<file path="config.mk">
export PLATFORM = asap7
export DESIGN_NAME = ccff_loader
export DESIGN_NICKNAME = d
export VERILOG_FILES = /design/src/rtl/ccff_pkg.sv /design/src/rtl/ccff_readback.sv /design/src/rtl/ccff_loader.sv
export SDC_FILE = /design/constraint.sdc
export NUM_CORES = 1
export LEC_CHECK = 0
export ABC_AREA = 0
export BUFFER_PORTS_ARGS = -buffer_cell BUFx2_ASAP7_75t_R
export CAP_MARGIN = 20
export CORE_ASPECT_RATIO = 1.4
export CORE_MARGIN = 1.2
export CORE_UTILIZATION = 35
export CORNER = TC
export DETAILED_ROUTE_END_ITERATION = 8
export PLACE_DENSITY_LB_ADDON = 0.2
export RECOVER_POWER = 25
export SLEW_MARGIN = 20
export SYNTH_ARGS = -nofsm -noshare
export SYNTH_HDL_FRONTEND = slang
export SYNTH_SLANG_ARGS = --single-unit
</file>
<file path="constraint.sdc">
# times in ps, capacitances in fF
create_clock -name prog_clk -period 210 [get_ports prog_clk]
set_input_delay 21 -clock prog_clk [delete_from_list [all_inputs] [get_ports prog_clk]]
set_output_delay 21 -clock prog_clk [all_outputs]
set_load 3 [all_outputs]
</file>
<file path="src/rtl/ccff_pkg.sv">
// Shared FSM state encoding and default geometry for the ccff chain loader.
package ccff_pkg;

  typedef enum logic [1:0] {
    IDLE  = 2'd0,
    FETCH = 2'd1,
    SHIFT = 2'd2,
    DONE  = 2'd3
  } ccff_state_t;

  // One connection block: 7 muxes x 6 SRAM bits.
  localparam int CCFF_CHAIN_LEN_DEF = 42;
  localparam int CCFF_WORD_W_DEF    = 32;

endpackage

</file>
<file path="src/rtl/ccff_readback.sv">
// Purpose: collects ccff_tail bits LSB-first into words for readback.
// Latency: rb_valid pulses one cycle after the WORD_W-th (or final) sampled bit.
// Backpressure: none; each word is presented for exactly one cycle.
module ccff_readback
  import ccff_pkg::*;
#(
  parameter int WORD_W = CCFF_WORD_W_DEF
) (
  input  logic              prog_clk,
  input  logic              pReset_n,
  input  logic              clr,
  input  logic              sample,
  input  logic              last,
  input  logic              tail,
  output logic              rb_valid,
  output logic [WORD_W-1:0] rb_data
);

  localparam int IW = $clog2(WORD_W + 1);

  logic [IW-1:0]     idx;
  logic [WORD_W-1:0] acc;
  logic [WORD_W-1:0] acc_nxt;
  logic              full;

  // Bits land at their final position so a short last word is already zero-padded.
  always_comb begin
    acc_nxt = acc | (WORD_W'(tail) << idx);
    full    = (idx == IW'(WORD_W - 1));
  end

  always_ff @(posedge prog_clk or negedge pReset_n) begin
    if (!pReset_n) begin
      idx      <= '0;
      acc      <= '0;
      rb_valid <= 1'b0;
      rb_data  <= '0;
    end else begin
      rb_valid <= 1'b0;
      if (clr) begin
        idx <= '0;
        acc <= '0;
      end else if (sample) begin
        if (full || last) begin
          rb_valid <= 1'b1;
          rb_data  <= acc_nxt;
          idx      <= '0;
          acc      <= '0;
        end else begin
          acc <= acc_nxt;
          idx <= idx + IW'(1);
        end
      end
    end
  end

endmodule

</file>
<file path="src/rtl/ccff_loader.sv">
// Purpose: serialises cfg words LSB-first into a ccff chain (readback under CCFF_READBACK_EN).
// Latency: 1 cycle word-accept to first shift; CHAIN_LEN + ceil(CHAIN_LEN/WORD_W) cycles per load.
// Backpressure: cfg_ready only in FETCH; chain stalls (shift_en low) while cfg_valid is low.
module ccff_loader
  import ccff_pkg::*;
#(
  parameter int CHAIN_LEN = CCFF_CHAIN_LEN_DEF,
  parameter int WORD_W    = CCFF_WORD_W_DEF
) (
  input  logic              prog_clk,
  input  logic              pReset_n,
  input  logic              start,
  input  logic              abort,
  input  logic              cfg_valid,
  output logic              cfg_ready,
  input  logic [WORD_W-1:0] cfg_data,
  output logic              ccff_head,
  output logic              ccff_shift_en,
  input  logic              ccff_tail,
  output logic              busy,
  output logic              done,
  output logic              aborted
`ifdef CCFF_READBACK_EN
  ,
  output logic              rb_valid,
  output logic [WORD_W-1:0] rb_data
`endif
);

  localparam int CW  = $clog2(CHAIN_LEN + 1);
  localparam int WLW = $clog2(WORD_W + 1);

  ccff_state_t       state;
  ccff_state_t       state_nxt;
  logic [WORD_W-1:0] shreg;
  logic [CW-1:0]     bit_cnt;
  logic [WLW-1:0]    word_left;
  logic [WLW-1:0]    word_take;
  int                remain;

  // Final word is truncated so bits past CHAIN_LEN are never shifted out.
  always_comb begin
    remain    = CHAIN_LEN - int'(bit_cnt);
    word_take = (remain < WORD_W) ? WLW'(remain) : WLW'(WORD_W);
  end

  always_ff @(posedge prog_clk or negedge pReset_n) begin
    if (!pReset_n) state <= IDLE;
    else           state <= state_nxt;
  end

  always_comb begin
    state_nxt     = state;
    cfg_ready     = 1'b0;
    ccff_shift_en = 1'b0;
    ccff_head     = 1'b0;
    busy          = 1'b0;
    done          = 1'b0;
    case (state)
      IDLE: begin
        if (start) state_nxt = FETCH;
      end
      FETCH: begin
        busy      = 1'b1;
        cfg_ready = !abort;
        if (cfg_valid) state_nxt = SHIFT;
      end
      SHIFT: begin
        busy          = 1'b1;
        ccff_shift_en = 1'b1;
        ccff_head     = shreg[0];
        if (word_left == WLW'(1))
          state_nxt = (bit_cnt == CW'(CHAIN_LEN - 1)) ? DONE : FETCH;
      end
      DONE: begin
        done = 1'b1;
        if (start) state_nxt = FETCH;
      end
      default: state_nxt = IDLE;
    endcase
    if (abort) state_nxt = IDLE;
  end

  always_ff @(posedge prog_clk or negedge pReset_n) begin
    if (!pReset_n) begin
      shreg     <= '0;
      bit_cnt   <= '0;
      word_left <= '0;
      aborted   <= 1'b0;
    end else begin
      if (abort) begin
        aborted <= 1'b1;
      end else if (start && (state == IDLE || state == DONE)) begin
        bit_cnt <= '0;
        aborted <= 1'b0;
      end
      if (cfg_valid && cfg_ready) begin
        shreg     <= cfg_data;
        word_left <= word_take;
      end
      if (ccff_shift_en) begin
        shreg     <= shreg >> 1;
        bit_cnt   <= bit_cnt + CW'(1);
        word_left <= word_left - WLW'(1);
      end
    end
  end

`ifdef CCFF_READBACK_EN
  logic last_shift;
  assign last_shift = ccff_shift_en && (bit_cnt == CW'(CHAIN_LEN - 1));

  ccff_readback #(
    .WORD_W (WORD_W)
  ) u_readback (
    .prog_clk (prog_clk),
    .pReset_n (pReset_n),
    .clr      (!busy),
    .sample   (ccff_shift_en),
    .last     (last_shift),
    .tail     (ccff_tail),
    .rb_valid (rb_valid),
    .rb_data  (rb_data)
  );
`else
  logic tail_unused;
  assign tail_unused = ccff_tail;
`endif

endmodule
</file>
Word-level counts from Yosys, hierarchy flattened
Cells that the tools add are included.
- reduce and logical (&&, ||, !) cells: 12
- order comparisons: 1
- multiplexer cells: 21
- equality and inequality tests: 9
- add/sub/neg operators: 3
- operators by type and width (kind ; count):
    $mux 32 ; 2
    $mux 6 ; 6
    $mux 2 ; 5
    $lt 7x7->1 const B ; 1
    $mux 1 ; 7
    $sub 6x6->7 const A ; 1
    $add 6x1->6 const B ; 1
    $eq 6x1->1 const B ; 1
    $eq 6x6->1 const B ; 1
    $ne 3x3->1 const B ; 2
    $pmux 2 s3 ; 1
    $reduce_bool 2->1 ; 3
    $sub 6x1->6 const B ; 1
    $eq 2x2->1 const B ; 2
    $reduce_or 2->1 ; 2
    $ne 3x1->1 const B ; 1
    $reduce_and 3->1 ; 1
    $eq 2x1->1 const B ; 1
    $logic_and 1x1->1 ; 2
    $logic_not 2->1 ; 1
    $ne 2x1->1 const B ; 1
    $reduce_and 2->1 ; 1
    $logic_not 1->1 ; 1
    $logic_or 1x1->1 ; 1
- input bits: 38
- register bits: 47
- output and inout port bits: 6

Logic depth before layout (Yosys ltp)
Gate-level depths: netlist (run 1).
- depth in word-level cells: 6
- mapped depth: 6

Worst setup path after synthesis (run 1)
Ideal clock, no wire load.
- kind: reg2reg
- start point: reg state[0]
- end point: reg shreg[16]
- data required time: 185.9 ps
- cell stages (with the launch flop): 6
- setup time: 24.1 ps
- setup slack: -30.3 ps
- arrival time: 216.3 ps
- path buffers: 2
- cell sequence: DFFASRHQNx1 -> BUFx3 -> BUFx3 -> OR5x1 -> OA211x2 -> AOI21x1
- cells in the longest elaborated chain, start to end: 4
- elaborated cells on any way between the ends: 7
- ends and longest elaborated chain (what ; RTL line ; text):
    from (decl) ; ccff_loader.sv:33 ; ccff_state_t state;
    from (signal assigned) ; ccff_loader.sv:49 ; else state <= state_nxt;
    $eq 2x1->1 ; ccff_loader.sv:59 ; case (state)
    $mux 1 ; ccff_loader.sv:59 ;
    $logic_and 1x1->1 ; ccff_loader.sv:97 ; if (cfg_valid && cfg_ready) begin
    $reduce_bool 2->1 (no line) ; n/a ;
    to (signal assigned) ; ccff_loader.sv:98 ; shreg <= cfg_data;
    to (signal assigned) ; ccff_loader.sv:102 ; shreg <= shreg >> 1;
    to (decl) ; ccff_loader.sv:35 ; logic [WORD_W-1:0] shreg;
Parallel ways exist; a longest one is shown, timed or not.
A chain may end at the register's enable or synchronous reset.

Final worst setup path (run 1)
- start point: reg state[0]
- end point: out cfg_ready
- cells in the longest elaborated chain, start to end: 2
- ends and longest elaborated chain (what ; RTL line ; text):
    $eq 2x1->1 ; ccff_loader.sv:59 ;
    $mux 1 ; ccff_loader.sv:59 ;
    to (decl) ; ccff_loader.sv:15 ; output logic cfg_ready,
No other way between the ends.

==> impl_metrics.yaml, run 1 <==
global_route:
  grt_max_degree: 25
  grt_pass1_wl_mm: 1.56
  grt_usage_pct: 6.93
  overflow: 0
  grt_pass1_vias: 3180
pwr:
  combPwrFrac_pct: 39.9
  power.internal_w: 0.000703
  p_per_area_mw_per_mm2: 19400
  switching_power_w: 0.000372
  switching_share_pct: 34.6
  seqPwrFrac_pct: 47.0
  clock_power_share_pct: 13.1
  peakVddDrop_mv: 5.20
  total_power_w: 0.00108
  p_leak_nw: 45.3
sta:
  slew_headroom_pct: 71.3
  min_period_ps: 252
  timing.final.crit_share_pct: 120
  worst_pin_slew_ps: 91.8
  rsz0062_at_grt: "true"
  finalHoldViolCount: 0
  final.setup_skew_ps: 3.98
  slew_viol_final: 0
  setup_slack_ps: -41.5
  fmax_ghz: 3.98
  setup_viol: 50
yosys:
  syn_inst: 283
  seq_area_frac_synth_pct: 44.2
  async_reset_ff_share_pct: 100
  ys_seq_elements: 47
  yosysMostFrequentCell: "DFFASRHQNx1"
  synth_top_area_share_pct: 44.2
  synth_area_leaders: "DFFASRHQNx1, AOI21x1, OA211x2"
  synthTopCellsByCount: "DFFASRHQNx1, INVx1, AOI21x1, OA211x2, OR5x1"
  yosysWarningCount: 1
  ys.flop_type: "DFFASRHQNx1"
  synth_cell_types: 32
  synth.avg_cell_area_sq_um: 0.142
  synthesis.area_sq_um: 40.3
  yosysTopAreaCell: "DFFASRHQNx1"
critical_path:
  crit_chain: "BUFx3 > INVx2 > BUFx3 > AND3x1 > BUFx3"
  path_common_cell: "BUFx3"
  worstPathMaxFanout: 2
  endpoint_kind: "output pin"
  critPathTopFamily: "buffers and inverters"
  r2r_cells: 7
  cp.arrival_ps: 231
  cp.required_ps: 189
  path_buf_inv: 4
  start_kind: "flip-flop"
  reg2reg_slack_ps: -39
  criticalPathCategory: "reg2out"
  slowest_delay_ps: 69
  cp_slowest_cell: "DFFASRHQNx1"
  r2r-end: "bit_cnt[4]$_DFFE_PN0P_"
  r2r_start: "state[0]$_DFFE_PN0P_"
outcome:
  status: "complete, but fails checks"
  violations: "negative setup slack"
place:
  dpl.hpwl_microns: 659
  dp_cells: 475
  pre_cts_slack_ps: -31.2
  io_buffers: 42
  placed_area_sq_um: 49.8
  gpl.final_weighted_congestion: 0.540
floorplan:
  num_rows: 46
  die_x_microns: 11.5
  pin_count: 44
  core_sq_um: 112
  die_y_microns: 15.1
  initial_core_util_pct: 36.0
  dieArea_sq_um: 173
finish:
  stdcell_count: 524
  seq_area_sq_um: 17.8
  multiInputGateArea_sq_um: 18.6
  final_core_util_pct: 49.5
  final_area_sq_um: 55.4
  syn2layout_area_growth_pct: 37.4
  drive_gt1_share_pct: 42.4
  n_antenna_cell: 0
  fill_cells: 639
  final_nets: 469
clocking:
  clk_path_buf_depth: 2
  cts_sinks: 47
  root_buffer: "BUFx4"
  worstSkewPairLatency_ps: 59
  clk_pin_slew_ps: 27
  tritoncts: "done"
  htree_levels: 2
  cts_buffers: 5
drt:
  dr.first_iter.drc_count: 104
  drt_wl_total_microns: 982
  avgRoutedWirePerCell_microns: 1.87
  num_vias: 3351
  via_per_inst: 6.40
  drc_errors: 0
  dr.pass1.iters: 4
  ant_nets: 0
hold_path:
  min-delay-start: "cfg_valid"
  whs_endpoint: "shreg[31]$_DFFE_PN0P_"
  hold_path_class: "in2reg"
  hold_depth: 3
job:
  max_cap_viol_count: 0
-- cells in the final DEF, fill, tap and decap left out, drive strengths merged --
master     netlist  layout
AO21             8       8
AOI21           33      33
OA211           24      24
BUF             24     124
NOR2             3       3
OA21             4       4
AND3             5       5
DFFASRHQN       47      47
NAND3            1       1
OAI21            2       2
AND4             7       7
XOR2             1       1
AO32            11      11
INV             49      51
MAJ              1       1
OR3              4       4
AND5             1       1
OAI22            4       4
TIEHI            1      47
NAND2            7       7
AO221            3       3
XNOR2            6       6
OR2              2       2
AND2             9      10
OR5             23      23
OR4              3       3
-- power by group through the flow --
stage	clock network, W	logic (W)	registers [W]
after global routing	0.000149	0.000451	0.000512
after CTS	0.000142	0.000410	0.000504
after detailed placement	0	0.000377	0.000512
final	0.000141	0.000429	0.000505
after global placement	0	0.000375	0.000511
after floorplan	0	0.000296	0.000502
-- sequential cells by signal, indices dropped and copies added (netlist names) --
register	count
state	2
bit_cnt	6
shreg	32
word_left	6
aborted	1
-- worst max-delay path by stage --
| stage | from | endpoint | slack, ps | cells past startpoint |
|---|---|---|---|---|
| 6_report | state[0]$_DFFE_PN0P_ | cfg_ready | -42 | 5 |
| 3_3_place_gp | state[0]$_DFFE_PN0P_ | shreg[31]$_DFFE_PN0P_ | -28 | 5 |
| 5_1_grt | state[0]$_DFFE_PN0P_ | cfg_ready | -50 | 5 |
| 4_1_cts | state[0]$_DFFE_PN0P_ | cfg_ready | -43 | 5 |
| 3_5_place_dp | state[0]$_DFFE_PN0P_ | shreg[6]$_DFFE_PN0P_ | -31 | 5 |
| 2_1_floorplan | state[0]$_DFFE_PN0P_ | word_left[1]$_DFFE_PN0P_ | -28 | 5 |
-- cell type report --
| type | count | area share, % |
|---|---|---|
| Inverter | 49 | 4.03 |
| Timing Repair Buffer | 118 | 20.4 |
| Clock inverter | 2 | 0.263 |
| Sequential cell | 47 | 32.2 |
| Multi-Input combinational cell | 163 | 33.5 |
| Tie cell | 47 | 3.71 |
| Tap cell | 92 | 4.84 |
| Clock buffer | 6 | 1.05 |
-- kinds of logic after synthesis --
kind of cell | Yosys count | synth area share, %
xor+xnor | 7 | 2.78
other cells | 1 | 0.108
simple gates | 65 | 16.5
buf+inv | 73 | 10.5
fa+ha+maj | 1 | 0.325
flops | 47 | 44.2
compound gates | 89 | 25.6
-- per-layer routing --
layer | vias up | GRT usage (%) | wire length [microns] | part of all wire [%]
M1 | 1272 | - | - | -
M4 | 29 | 1.72 | 58 | 5.9
M7 | - | 0 | 0 | 0
M5 | 0 | 2.14 | 29 | 3.0
M6 | 0 | 0 | 0 | 0
M2 | 1903 | 14.6 | 365 | 37
M3 | 147 | 15.0 | 529 | 54
-- tightest hold or removal path, delay by kind of cell --
| family | cells | cell delay [ps] |
|---|---|---|
| buf+inv | 2 | 37 |
| compound gates | 1 | 24 |
-- through the flow --
stage          hold WS (ps)  TNS [ps]
3_3_place_gp           35.0      -859
2_1_floorplan        -0.163      -948
4_1_cts                5.94     -1377
5_1_grt                5.05     -1800
6_report               6.02     -1465
3_5_place_dp           35.3      -936
-- timing repair --
item	4_1_cts	5_1_grt
endpoints found under the setup margin	47	50
cloned	4	3
setup buffers	12	9
hold buffers	14	0
endpoints found under the hold margin	25	0
gates resized for setup	38	11
pin swaps	23	4
No activity file was read; power rests on OpenSTA's default activity.
==> run 2: changes to the inputs <==
CORE_MARGIN = default   (was 1.2)
==> run 2 against run 1 <==
  * Utilization is 0.68 points lower
  * Power shrank 0.27%
  * First-iteration DRC count grew 4.8%
  * Fmax decreased by 2.3%
  * Largest power group unchanged
  * Critical endpoint is now busy
  * Via count shrank 1.9%
  * Final cell count decreased by 1.1%
  * The run still ends with negative setup slack unresolved
  * Count of clock-buffer cells in the layout is the same
  * Hold slack lost 1.7 ps
  * Register-to-register slack lost 6 ps
==> impl_metrics.yaml, run 2 (synthesis gave the netlist of run 1 again) <==
outcome:
  status: "complete, but fails checks"
  violations: "negative setup slack"
critical_path:
  worstPathMaxFanout: 3
  start_kind: "flip-flop"
  path_buf_inv: 4
  r2r_start: "state[0]$_DFFE_PN0P_"
  cp.required_ps: 189
  startpoint: "state[0]$_DFFE_PN0P_"
  critPathTopFamily: "buffers and inverters"
  endpoint_kind: "output pin"
  criticalPathCategory: "reg2out"
  slowest_delay_ps: 65
  cp_slowest_cell: "DFFASRHQNx1"
  cp.arrival_ps: 236
  crit_chain: "BUFx3 > BUFx6f > XOR2x2 > BUFx3 > BUFx6f"
finish:
  final_cell_mix: "BUFx2, DFFASRHQNx1, TIEHIx1"
  final_nets: 463
  final_common_cell: "BUFx2"
  regMostFlops: "shreg"
  n_antenna_cell: 0
  fill_cells: 616
  syn2layout_area_growth_pct: 35.5
  largest_reg_flops: 32
  reg_top3: "shreg x32, bit_cnt x6, word_left x6"
  drive_gt1_share_pct: 41.3
  seq_area_sq_um: 17.8
  multiInputGateArea_sq_um: 18.4
global_route:
  grt_pass1_wl_mm: 1.52
  grt_usage_pct: 7.26
  overflow: 0
  grt_max_degree: 27
  grt_pass1_vias: 3232
drt:
  ant_nets: 0
  num_vias: 3288
  drc_errors: 0
  dr.pass1.iters: 4
  drt_wl_total_microns: 925
  via_per_inst: 6.35
  avgRoutedWirePerCell_microns: 1.79
  dr.first_iter.drc_count: 109
sta:
  fmax_ghz: 3.88
  min_period_ps: 257
  rsz0062_at_grt: "true"
  worst_pin_slew_ps: 102
  setup_viol: 52
  finalHoldViolCount: 0
  timing.final.crit_share_pct: 123
  slew_viol_final: 0
  slew_headroom_pct: 68.1
  hold_slack_ps: 4.32
  setup_slack_ps: -47.5
  final.setup_skew_ps: 4.19
job:
  max_cap_viol_count: 0
place:
  pre_cts_slack_ps: -28.5
  gpl.final_weighted_congestion: 0.549
  dpl.hpwl_microns: 659
  io_buffers: 42
clocking:
  root_buffer: "BUFx4"
  cts_sinks: 47
  htree_levels: 2
  clk_pin_slew_ps: 29
  worstSkewPairLatency_ps: 59
  tritoncts: "done"
  clk_path_buf_depth: 2
  cts_buffers: 5
floorplan:
  die_x_microns: 11.1
  pin_count: 44
  die_y_microns: 14.7
  core_sq_um: 112
  initial_core_util_pct: 36.0
  dieArea_sq_um: 163
  num_rows: 46
hold_path:
  min-delay-start: "abort"
  hold_path_class: "in2reg"
pwr:
  p_per_area_mw_per_mm2: 19600
  p_leak_nw: 43.8
  peakVddDrop_mv: 4.52
-- run 2: timing repair --
action,in CTS,in global routing
hold buffers,14,0
setup endpoints to repair,51,52
setup buffers,10,5
endpoints found under the hold margin,21,0
gates resized for setup,28,3
gates cloned,2,0
pin swaps,9,7
-- run 2: power by group --
group	leakage (nW)	switching [W]	total (W)	internal (W)
Sequential	8.28	0.0000885	0.000500	0.000411
Combinational	34.4	0.000187	0.000412	0.000225
Clock	1.11	0.0000922	0.000160	0.0000683
-- run 2: worst register-to-register path, stage delays in order, from the launching register on --
cell and delay (ps):
DFFASRHQNx1 65, BUFx3 26, BUFx6f 18, BUFx3 27
OR4x1 49, AND2x4 34, AO32x1 37
-- run 2: stage by stage --
step	instance area, sq um	TNS [ps]	total power [W]	utilization [%]	cells
4_1_cts	54.4	-1651	0.00108	48.5	515
5_1_grt	54.6	-2007	0.00111	48.8	518
2_1_floorplan	42.4	-948	0.000798	-	329
6_report	54.6	-1681	0.00107	48.8	518
3_5_place_dp	50.2	-624	0.000892	44.8	481
3_3_place_gp	50.2	-549	0.000887	44.8	481
-- run 2: worst paths after layout --
kind / to / slack, ps / depth (start not counted)
setup / recovery: busy / -47 / 5
min in group asynchronous: shreg[23]$_DFFE_PN0P_ / 13 / 4
hold reg to reg: shreg[10]$_DFFE_PN0P_ / 52 / 1
setup reg to reg: shreg[31]$_DFFE_PN0P_ / -45 / 6
hold / removal: aborted$_DFFE_PN0P_ / 4 / 3
max in group asynchronous: word_left[5]$_DFFE_PN0P_ / 154 / 4
-- run 2: area by class of cell --
cell class              instances  area share, %
flip-flops and latches         47           32.6
clock buffers                   6           1.31
multi-input cells             162           33.6
well taps                      92           4.91
tie cells                      47           3.76
repair buffers                113           19.4
clock inverters                 2          0.320
inverters                      49           4.06
-- run 2: layer usage --
| metal | up-vias | global-route usage, % | wire length [microns] |
|---|---|---|---|
| M7 | - | 0 | 0 |
| M6 | 0 | 0 | 0 |
| M5 | 0 | 2.36 | 28 |
| M4 | 25 | 1.96 | 70 |
| M3 | 167 | 15.2 | 477 |
| M2 | 1837 | 15.7 | 348 |
| M1 | 1259 | - | - |
